===== config.mk =====
export PLATFORM = ihp-sg13g2
export DESIGN_NAME = flash_qspi_arbiter
export DESIGN_NICKNAME = d
export VERILOG_FILES = /design/src/rtl/flash_qspi_arbiter.sv
export SDC_FILE = /design/constraint.sdc
export NUM_CORES = 1
export LEC_CHECK = 0
export BUFFER_PORTS_ARGS = -buffer_cell sg13g2_buf_2
export CAP_MARGIN = 20
export CORE_AREA = 20 20 186 156
export DETAILED_ROUTE_END_ITERATION = 8
export DIE_AREA = 0 0 206 176
export PLACE_DENSITY = 0.82
export RECOVER_POWER = 25
export SETUP_SLACK_MARGIN = 0.15
export SLEW_MARGIN = 10
export SYNTH_ARGS = -nofsm -noshare
export SYNTH_HDL_FRONTEND = slang
export SYNTH_SLANG_ARGS = --single-unit

===== constraint.sdc =====
create_clock -name wb_clk_i -period 2.3 [get_ports wb_clk_i]
set_clock_uncertainty 0.15 [all_clocks]
set_input_delay 0.46 -clock wb_clk_i [delete_from_list [all_inputs] [get_ports wb_clk_i]]
set_output_delay 0.46 -clock wb_clk_i [all_outputs]
set_load 0.01 [all_outputs]

===== src/rtl/flash_qspi_arbiter.sv =====
// Two-port round-robin burst arbiter in front of a QSPI flash read controller.
// Reuses the device's continuous-read stream when a burst starts where the previous one ended.
module flash_qspi_arbiter #(
  parameter int LENGTH_WIDTH = 4
) (
  input  logic                    wb_clk_i,
  input  logic                    wb_rst_ni,
  input  logic                    a_req,
  input  logic [23:0]             a_address,
  input  logic [LENGTH_WIDTH-1:0] a_length,
  output logic                    a_grant,
  output logic [31:0]             a_data,
  output logic                    a_dataValid,
  output logic                    a_done,
  input  logic                    b_req,
  input  logic [23:0]             b_address,
  input  logic [LENGTH_WIDTH-1:0] b_length,
  output logic                    b_grant,
  output logic [31:0]             b_data,
  output logic                    b_dataValid,
  output logic                    b_done,
  output logic                    qspi_enable,
  output logic [23:0]             qspi_address,
  output logic                    qspi_changeAddress,
  output logic                    qspi_requestData,
  input  logic [31:0]             qspi_readData,
  input  logic                    qspi_readDataValid,
  input  logic                    qspi_initialised,
  input  logic                    qspi_busy
);

  typedef enum logic [2:0] {WAIT_INIT, IDLE, CHANGE_ADDR, REQUEST, WAIT_DATA} state_t;

  state_t                  state_q, state_d;
  logic [23:0]             next_addr_q, next_addr_d;
  logic                    next_valid_q, next_valid_d;
  logic                    last_owner_q, last_owner_d;   // 0 = A, 1 = B
  logic [LENGTH_WIDTH-1:0] word_count_q, word_count_d;
  logic                    owner_q, owner_d;
  logic [23:0]             addr_q, addr_d;
  logic                    init_lost_q, init_lost_d;
  logic                    a_grant_q, a_grant_d, b_grant_q, b_grant_d;
  logic [31:0]             a_data_q, a_data_d, b_data_q, b_data_d;
  logic                    a_valid_q, a_valid_d, b_valid_q, b_valid_d;
  logic                    a_done_q, a_done_d, b_done_q, b_done_d;
  logic                    enable_q;

  logic                    a_req_eff, b_req_eff, win_b, owner_req;
  logic                    chg_pulse, req_pulse;

  // A requester sees done in the same cycle we are back in IDLE; its req is
  // still high for that one edge, so keep it from immediately re-winning.
  assign a_req_eff = a_req && !a_done_q;
  assign b_req_eff = b_req && !b_done_q;
  assign win_b     = b_req_eff && (!a_req_eff || !last_owner_q);
  assign owner_req = owner_q ? b_req : a_req;

  always_comb begin
    state_d      = state_q;
    next_addr_d  = next_addr_q;
    next_valid_d = next_valid_q;
    last_owner_d = last_owner_q;
    word_count_d = word_count_q;
    owner_d      = owner_q;
    addr_d       = addr_q;
    init_lost_d  = init_lost_q;
    a_grant_d    = a_grant_q;
    b_grant_d    = b_grant_q;
    a_data_d     = a_data_q;
    b_data_d     = b_data_q;
    a_valid_d    = 1'b0;
    b_valid_d    = 1'b0;
    a_done_d     = 1'b0;
    b_done_d     = 1'b0;
    chg_pulse    = 1'b0;
    req_pulse    = 1'b0;

    case (state_q)
      WAIT_INIT: begin
        if (qspi_initialised) state_d = IDLE;
      end

      IDLE: begin
        if (!qspi_initialised) begin
          state_d = WAIT_INIT;
        end else if (a_req_eff || b_req_eff) begin
          owner_d      = win_b;
          last_owner_d = win_b;
          addr_d       = (win_b ? b_address : a_address) & 24'hFF_FFFC;
          word_count_d = win_b ? b_length : a_length;
          a_grant_d    = !win_b;
          b_grant_d    = win_b;
          init_lost_d  = 1'b0;
          state_d      = (next_valid_q && addr_d == next_addr_q) ? REQUEST : CHANGE_ADDR;
        end
      end

      CHANGE_ADDR, REQUEST: begin
        // No word is in flight here, so an abort can take effect at once.
        if (!qspi_initialised) begin
          a_grant_d    = 1'b0;
          b_grant_d    = 1'b0;
          next_valid_d = 1'b0;
          state_d      = WAIT_INIT;
        end else if (!owner_req) begin
          a_grant_d = 1'b0;
          b_grant_d = 1'b0;
          state_d   = IDLE;
        end else if (!qspi_busy) begin
          chg_pulse = (state_q == CHANGE_ADDR);
          req_pulse = (state_q == REQUEST);
          state_d   = (state_q == CHANGE_ADDR) ? REQUEST : WAIT_DATA;
        end
      end

      WAIT_DATA: begin
        if (!qspi_initialised) init_lost_d = 1'b1;
        if (qspi_readDataValid) begin
          next_addr_d  = addr_q + 24'd4;
          next_valid_d = 1'b1;
          addr_d       = addr_q + 24'd4;
          if (init_lost_q || !qspi_initialised) begin
            a_grant_d    = 1'b0;
            b_grant_d    = 1'b0;
            next_valid_d = 1'b0;
            state_d      = WAIT_INIT;
          end else if (!owner_req) begin
            a_grant_d = 1'b0;
            b_grant_d = 1'b0;
            state_d   = IDLE;
          end else begin
            if (owner_q) begin
              b_data_d  = qspi_readData;
              b_valid_d = 1'b1;
            end else begin
              a_data_d  = qspi_readData;
              a_valid_d = 1'b1;
            end
            if (word_count_q == '0) begin
              a_done_d  = !owner_q;
              b_done_d  = owner_q;
              a_grant_d = 1'b0;
              b_grant_d = 1'b0;
              state_d   = IDLE;
            end else begin
              word_count_d = word_count_q - 1'b1;
              state_d      = REQUEST;
            end
          end
        end
      end

      default: state_d = WAIT_INIT;
    endcase
  end

  always_ff @(posedge wb_clk_i or negedge wb_rst_ni) begin
    if (!wb_rst_ni) begin
      state_q      <= WAIT_INIT;
      next_addr_q  <= '0;
      next_valid_q <= 1'b0;
      last_owner_q <= 1'b1;
      word_count_q <= '0;
      owner_q      <= 1'b0;
      addr_q       <= '0;
      init_lost_q  <= 1'b0;
      a_grant_q    <= 1'b0;
      b_grant_q    <= 1'b0;
      a_data_q     <= '0;
      b_data_q     <= '0;
      a_valid_q    <= 1'b0;
      b_valid_q    <= 1'b0;
      a_done_q     <= 1'b0;
      b_done_q     <= 1'b0;
      enable_q     <= 1'b0;
    end else begin
      state_q      <= state_d;
      next_addr_q  <= next_addr_d;
      next_valid_q <= next_valid_d;
      last_owner_q <= last_owner_d;
      word_count_q <= word_count_d;
      owner_q      <= owner_d;
      addr_q       <= addr_d;
      init_lost_q  <= init_lost_d;
      a_grant_q    <= a_grant_d;
      b_grant_q    <= b_grant_d;
      a_data_q     <= a_data_d;
      b_data_q     <= b_data_d;
      a_valid_q    <= a_valid_d;
      b_valid_q    <= b_valid_d;
      a_done_q     <= a_done_d;
      b_done_q     <= b_done_d;
      enable_q     <= 1'b1;
    end
  end

  assign a_grant            = a_grant_q;
  assign a_data             = a_data_q;
  assign a_dataValid        = a_valid_q;
  assign a_done             = a_done_q;
  assign b_grant            = b_grant_q;
  assign b_data             = b_data_q;
  assign b_dataValid        = b_valid_q;
  assign b_done             = b_done_q;
  assign qspi_enable        = enable_q;
  assign qspi_address       = addr_q;
  assign qspi_changeAddress = chg_pulse;
  assign qspi_requestData   = req_pulse;

endmodule


==> out/metrics.cfg, run 1 <==
[global_routing]
grt-ovfl-total = 0
grt_pass1_vias = 5572
grt_first_pass_wirelength_um = 40800
antenna_found_initial = 0
grt_max_degree = 17
grt_usage_pct = 9.92

[power_and_ir_drop]
p_leak_uw = 0.565
p_per_area_nw_per_um2 = 550
ir_drop_mv = 5.52

[min_path]
holdPathStages = 2
hp-start = a_grant
hold_path_class = flop to flop
whs_endpoint = a_grant

[layout]
syn2layout_area_growth_pct = 29.0
final_area_um2 = 14800
fin_nets = 955
antenna_cells = 0
drive_above_1_share_pct = 28.8

[floorplanning]
taps = 0
placementRows = 35
die_width_um = 206
dieArea_um2 = 36300
coreArea_um2 = 21900
io_pins = 192
initial_core_util_pct = 52.3
die_height_um = 176

[clocking]
clockBufferDepth = 3
tritoncts = done
clock-sinks = 126
cts_buffers = 49
cts_htree_levels = 5
clk_pin_slew_ns = 0.02
clkLatencyLatePin_ns = 0.36
postCtsSetupRepairBufs = 0
ctsHoldBuffers = 0
root_buffer = buf_8
cts_resized = 0

[place]
place.port_buffers = 185
post-dp-hpwl_um = 21300
gp_congestion = 0.556
dpl-instance-area_um2 = 13300

[worst_setup_path]
arrival_ns = 1.31
r2r_slack_ns = 0.43
end_kind = primary output
cp_max_fo = 5
worstSetupStartpointType = flop
r2r_start = b_done
worstSetupPathType = flop to primary output
r2r_cells = 9
worstPathRequired_ns = 1.69
worstReg2RegEnd = state_q[0]

[synthesis]
syn_area_um2 = 11500
yosys_warnings = 1
ys_seq_area_share_pct = 53.8
syn_area_per_cell_um2 = 19.2
synth_cell_types = 36
synthCells = 596
ys_ff_latch = 126
synth_ff_type = dfrbpq_1

[timing]
worst_pin_slew_ns = 0.417
period_share_pct = 83.5
finalCriticalPeriod_ns = 1.92
finalSetupViolations = 0
fin_tns_setup_ns = 0
drv_fanout = 1
slew_violations = 0
final-hold-violation-count = 0
clock.fmax_mhz = 521
timing.slew.headroom_pct = 83.4
grt_setup_unrepaired = no

[route]
drt.antenna.violating_nets = 0
wl_metal2_um = 15500
drt-total-wl_um = 27100
dr.pass1.iters = 4
wl_metal4_um = 728
wire_per_inst_um = 31.5
wl_metal3_um = 10800
drc_errors = 0
dr_total_vias = 5367
vias_per_cell = 6.24
drtIter0Drc = 274

[outcome]
violations = fanout limit
status = finished with violations

[flow_run]
max_cap_violations = 0

## cell type report
class | count | area [um^2]
fill | 1012 | 7130
sequential | 126 | 6170
multi-input combinational | 407 | 4740
timing repair buffer | 258 | 2250
clock buffer | 49 | 1500
inverter | 15 | 81.6
tie | 3 | 21.8
clock inverter | 2 | 10.9
## worst max-delay path, cell delays in order (launching register included)
cell and delay (ns):
dfrbpq_1 0.23, nor2b_1 0.25, nand2_1 0.11, or2_1 0.12, nor3_1 0.12, buf_2 0.13
## synth_stat cells (3+ instances only)
| library cell | number | share of area [%] |
|---|---|---|
| o21ai_1 | 69 | 5.5 |
| and4_1 | 3 | 0.38 |
| and2_1 | 15 | 1.2 |
| buf_1 | 28 | 1.8 |
| buf_2 | 11 | 0.87 |
| nand2b_1 | 15 | 1.2 |
| nand2_1 | 49 | 3.1 |
| a221oi_1 | 3 | 0.38 |
| dfrbpq_1 | 126 | 54 |
| or2_1 | 6 | 0.47 |
| nor4_1 | 7 | 0.66 |
| mux2_1 | 88 | 14 |
| nand4_1 | 6 | 0.57 |
| xor2_1 | 25 | 3.2 |
| a21o_1 | 5 | 0.55 |
| a21oi_1 | 29 | 2.3 |
| nor2_1 | 21 | 1.3 |
| a22oi_1 | 12 | 1.1 |
| nor2b_1 | 4 | 0.32 |
| nand3_1 | 12 | 0.95 |
| nor3_1 | 11 | 0.87 |
| buf_4 | 4 | 0.51 |
| xnor2_1 | 18 | 2.3 |
| inv_1 | 15 | 0.71 |
## report_power, final
group	total [uW]	internal, uW	switching [uW]
Combinational	1320	626	696
Clock	2870	2060	815
Sequential	3940	3630	307
## state kept, by name, summed over array words and instances (netlist names), 3 cells and up
register and flops:
next_addr_q 22, word_count_q 4, state_q 3, a_data 32, b_data 32, qspi_address 22
## stage by stage
stage	utilization (%)	cells	power [uW]	hold slack, ns	setup slack (ns)
6_report	67.5	860	8130	0.140	0.380
3_5_place_dp	60.6	809	5260	0.136	0.138
3_3_place_gp	60.6	809	5200	0.126	0.125
5_1_grt	67.5	860	8440	0.127	0.254
2_1_floorplan	-	597	4770	0.113	0.528
4_1_cts	67.5	860	8150	0.134	0.357
## worst max path at each step
stage | depth (start not counted) | from | slack (ns) | end
floorplan | 8 | a_req | 0.53 | state_q[0]
detailed placement | 10 | a_req | 0.14 | state_q[0]
finish | 5 | state_q[1] | 0.38 | qspi_changeAddress
global placement | 10 | a_req | 0.12 | state_q[0]
global route | 9 | state_q[1] | 0.25 | qspi_address[14]
CTS | 5 | state_q[1] | 0.36 | qspi_changeAddress
## cell families (layout without fill, tap and decap cells)
group	after synthesis	count (layout)	synth area share, %
muxes	88	88	13.9
xor gates and xnor gates	43	43	5.44
and+or+nand+nor	157	157	12.0
buffers and inverters	61	324	4.67
DFF	126	126	53.8
AOI/OAI and AO/OA	119	119	9.95
other	2	3	0.127
## routing by layer
layer | vias to the layer above | GRT usage, % | part of all wire [%]
Metal5 | - | 0 | 0.16
Metal4 | 4 | 0.0124 | 2.7
Metal3 | 126 | 14.1 | 40
Metal2 | 2544 | 27.0 | 57
Metal1 | 2693 | - | -
## placed cells by master (no fill, tap or decap), types with 12 or more instances in the layout
master    Yosys  final
buf_8         2     35
mux2_1       88     88
and2_1       15     15
nor2_1       21     21
nand2_1      49     49
o21ai_1      69     69
buf_1        28     65
buf_16        1     16
inv_1        15     17
nand3_1      12     12
xor2_1       25     25
a21oi_1      29     29
xnor2_1      18     18
buf_2        11    191
a22oi_1      12     12
nand2b_1     15     15
dfrbpq_1    126    126
No activity file was read; power rests on OpenSTA's default activity.
==> inputs of run 2 (changes only) <==
ABC_AREA = 1   (was not set)
CORE_AREA = 20 20 191 160   (was 20 20 186 156)
DIE_AREA = 0 0 211 180   (was 0 0 206 176)
PLACE_DENSITY = 0.79   (was 0.82)
clock period = 1.6 ns   (was 2.3 ns; I/O delays follow)
==> out/metrics.cfg, run 2 <==
[route]
drt-total-wl_um = 36300
drc_errors = 0
wire_per_inst_um = 31.4
drtIter0Drc = 462
dr.pass1.iters = 5
vias_per_cell = 6.21
drt.antenna.violating_nets = 0
dr_total_vias = 7184

[timing]
slew_violations = 0
finalSetupViolations = 29
grt_setup_unrepaired = yes
holdWs_ns = 0.0181
final-hold-violation-count = 0
clock.fmax_mhz = 505
worst_pin_slew_ns = 0.281
period_share_pct = 124
timing.slew.headroom_pct = 88.8
drv_fanout = 1
setup_slack_ns = -0.379
finalCriticalPeriod_ns = 1.98

[synthesis]
yosysMostFrequentCell = dfrbpq_1
synthCells = 690
yosysTopAreaCell = dfrbpq_1
yosysTopAreaCellShare_pct = 55.8
ys_seq_area_share_pct = 55.8
yosys_warnings = 1
ys_ff_latch = 126
syn_area_per_cell_um2 = 16.0
synth_ff_type = dfrbpq_1
synth_cell_types = 29
syn_area_um2 = 11100
synth.area.top_cells = dfrbpq_1, o21ai_1, a21oi_1
synth_commonest_cells = dfrbpq_1, o21ai_1, inv_1, nand2_1, a21oi_1

[clocking]
clk_pin_slew_ns = 0.02
clock-sinks = 126
cts_htree_levels = 5
clkLatencyLatePin_ns = 0.36
clockBufferDepth = 3
root_buffer = buf_8
tritoncts = done
cts_buffers = 49

[worst_setup_path]
worstReg2RegEnd = qspi_address[21]
crit_start = qspi_address[3]
arrival_ns = 2.07
worstSetupPathType = flop to flop
cp_slowest_cell = nand4_1
crit_family = simple AND/OR/NAND/NOR gates
worstPathRequired_ns = 1.69
r2r_cells = 15
crit_chain = nand2_2 > nor3_2 > nand4_1 > nor3_2 > nand4_1 > buf_2 > nor3_2 > nand4_1 > buf_2 > buf_1 > inv_2 > nand2_2 > xnor2_1 > o21ai_1 > o21ai_1
cp-endpoint = qspi_address[21]
critPathMaxStageDelay_ns = 0.19
r2r_slack_ns = -0.38
cp.depth = 15
end_kind = flop
critPathBufInv = 4
r2r_start = qspi_address[3]
cp_max_fo = 3
worstSetupStartpointType = flop

[floorplanning]
initial_core_util_pct = 47.7
die_height_um = 180
io_pins = 192
dieArea_um2 = 38000
die_width_um = 211
coreArea_um2 = 23200
taps = 0
placementRows = 36

[outcome]
violations = fanout limit, setup timing
status = finished with violations

[layout]
drive_above_1_share_pct = 39.8
mostFrequentLayoutCell = buf_2
fin_nets = 1251
syn2layout_area_growth_pct = 65.3
layout_common_cells = buf_2, buf_1, dfrbpq_1, o21ai_1, buf_8
antenna_cells = 0

[power_and_ir_drop]
p_leak_uw = 0.529
ir_drop_mv = 9.02
p_per_area_nw_per_um2 = 709

[flow_run]
max_cap_violations = 0

[global_routing]
grt_pass1_vias = 6214
antenna_found_initial = 0
grt_first_pass_wirelength_um = 43200
grt_usage_pct = 9.85
grt-ovfl-total = 0
grt_max_degree = 17

[place]
place_ws_ns = -0.392
gp_congestion = 0.537
place.port_buffers = 185
post-dp-hpwl_um = 21300

[min_path]
hold_path_class = primary input to flop

==> run 2: cell count changes after synthesis, moves of 6 or more <==
cell      delta
nand2_1     +26
mux2_1      -76
a21oi_1     +41
inv_1       +62
or2_1        -6
buf_2        -9
xor2_1      -20
o21ai_1     +29
and2_1      -13
nor2_1      +46
nand2b_1    +22
==> run 2: cell type report <==
class	count	area, um^2
Sequential cell	126	6190
Clock inverter	2	10.9
Tie cell	3	21.8
Multi-Input combinational cell	450	4680
Fill cell	785	4910
Inverter	77	459
Timing Repair Buffer	449	5410
Clock buffer	50	1510
==> run 2: worst min-delay path by stage <==
stage / start / endpoint / slack, ns / cells after the start
3_3_place_gp: a_data[0] / a_data[0] / 0.13 / 2
2_1_floorplan: owner_q / owner_q / 0.13 / 2
6_report: qspi_readData[30] / b_data[30] / 0.02 / 3
5_1_grt: qspi_readData[30] / b_data[30] / -0.009 / 3
3_5_place_dp: a_data[13] / a_data[13] / 0.13 / 2
4_1_cts: qspi_readData[30] / b_data[30] / 0.0009 / 3
==> run 2: worst register-to-register path, stage by stage (launching register included) <==
cell and delay [ns]:
dfrbpq_2 0.18, nand2_2 0.06, nor3_2 0.08, nand4_1 0.19
nor3_2 0.15, nand4_1 0.19, buf_2 0.14, nor3_2 0.09
nand4_1 0.10, buf_2 0.11, buf_1 0.08, inv_2 0.03
nand2_2 0.04, xnor2_1 0.11, o21ai_1 0.10, o21ai_1 0.06
==> run 2: per-layer routing <==
metal	track usage (%)	up-vias	wire length [um]
Metal4	0	10	2720
Metal1	-	3313	-
Metal3	14.1	408	13400
Metal2	26.6	3453	20100
Metal5	0	-	55
==> run 2: what timing repair did <==
action	in CTS	in global routing
hold buffers	25	3
resized for setup	36	248
hold endpoints to repair	39	3
setup buffers	38	46
pin swaps	11	48
setup endpoints to repair	79	91
==> run 2: where the power goes <==
| part | internal (uW) | total (uW) | switching, uW |
|---|---|---|---|
| combinational | 1420 | 3020 | 1590 |
| clock | 2970 | 4250 | 1280 |
| sequential | 5320 | 5700 | 375 |
==> run 2: kinds of logic (layout without fill, tap and decap cells) <==
group	after synthesis	after routing	synth area share, %
multiplexers	12	12	1.97
buffers and inverters	112	578	6.18
other	2	3	0.131
flip-flops	126	126	55.8
XOR/XNOR	25	25	3.28
AND/OR/NAND/NOR	227	227	16.8
AO/OA/AOI/OAI	186	186	15.8
==> run 2: through the flow <==
stage	util (%)	power, uW	setup TNS (ns)	std cells	instance area, um^2
after detailed placement	59.3	7960	-3.02	993	13700
after floorplan	-	6890	-4.42	691	11200
after global placement	59.3	7880	-2.56	993	13700
after CTS	69.4	12300	-2.96	1108	16100
after global routing	78.8	13400	-8.96	1157	18300
final	78.8	13000	-5.51	1157	18300
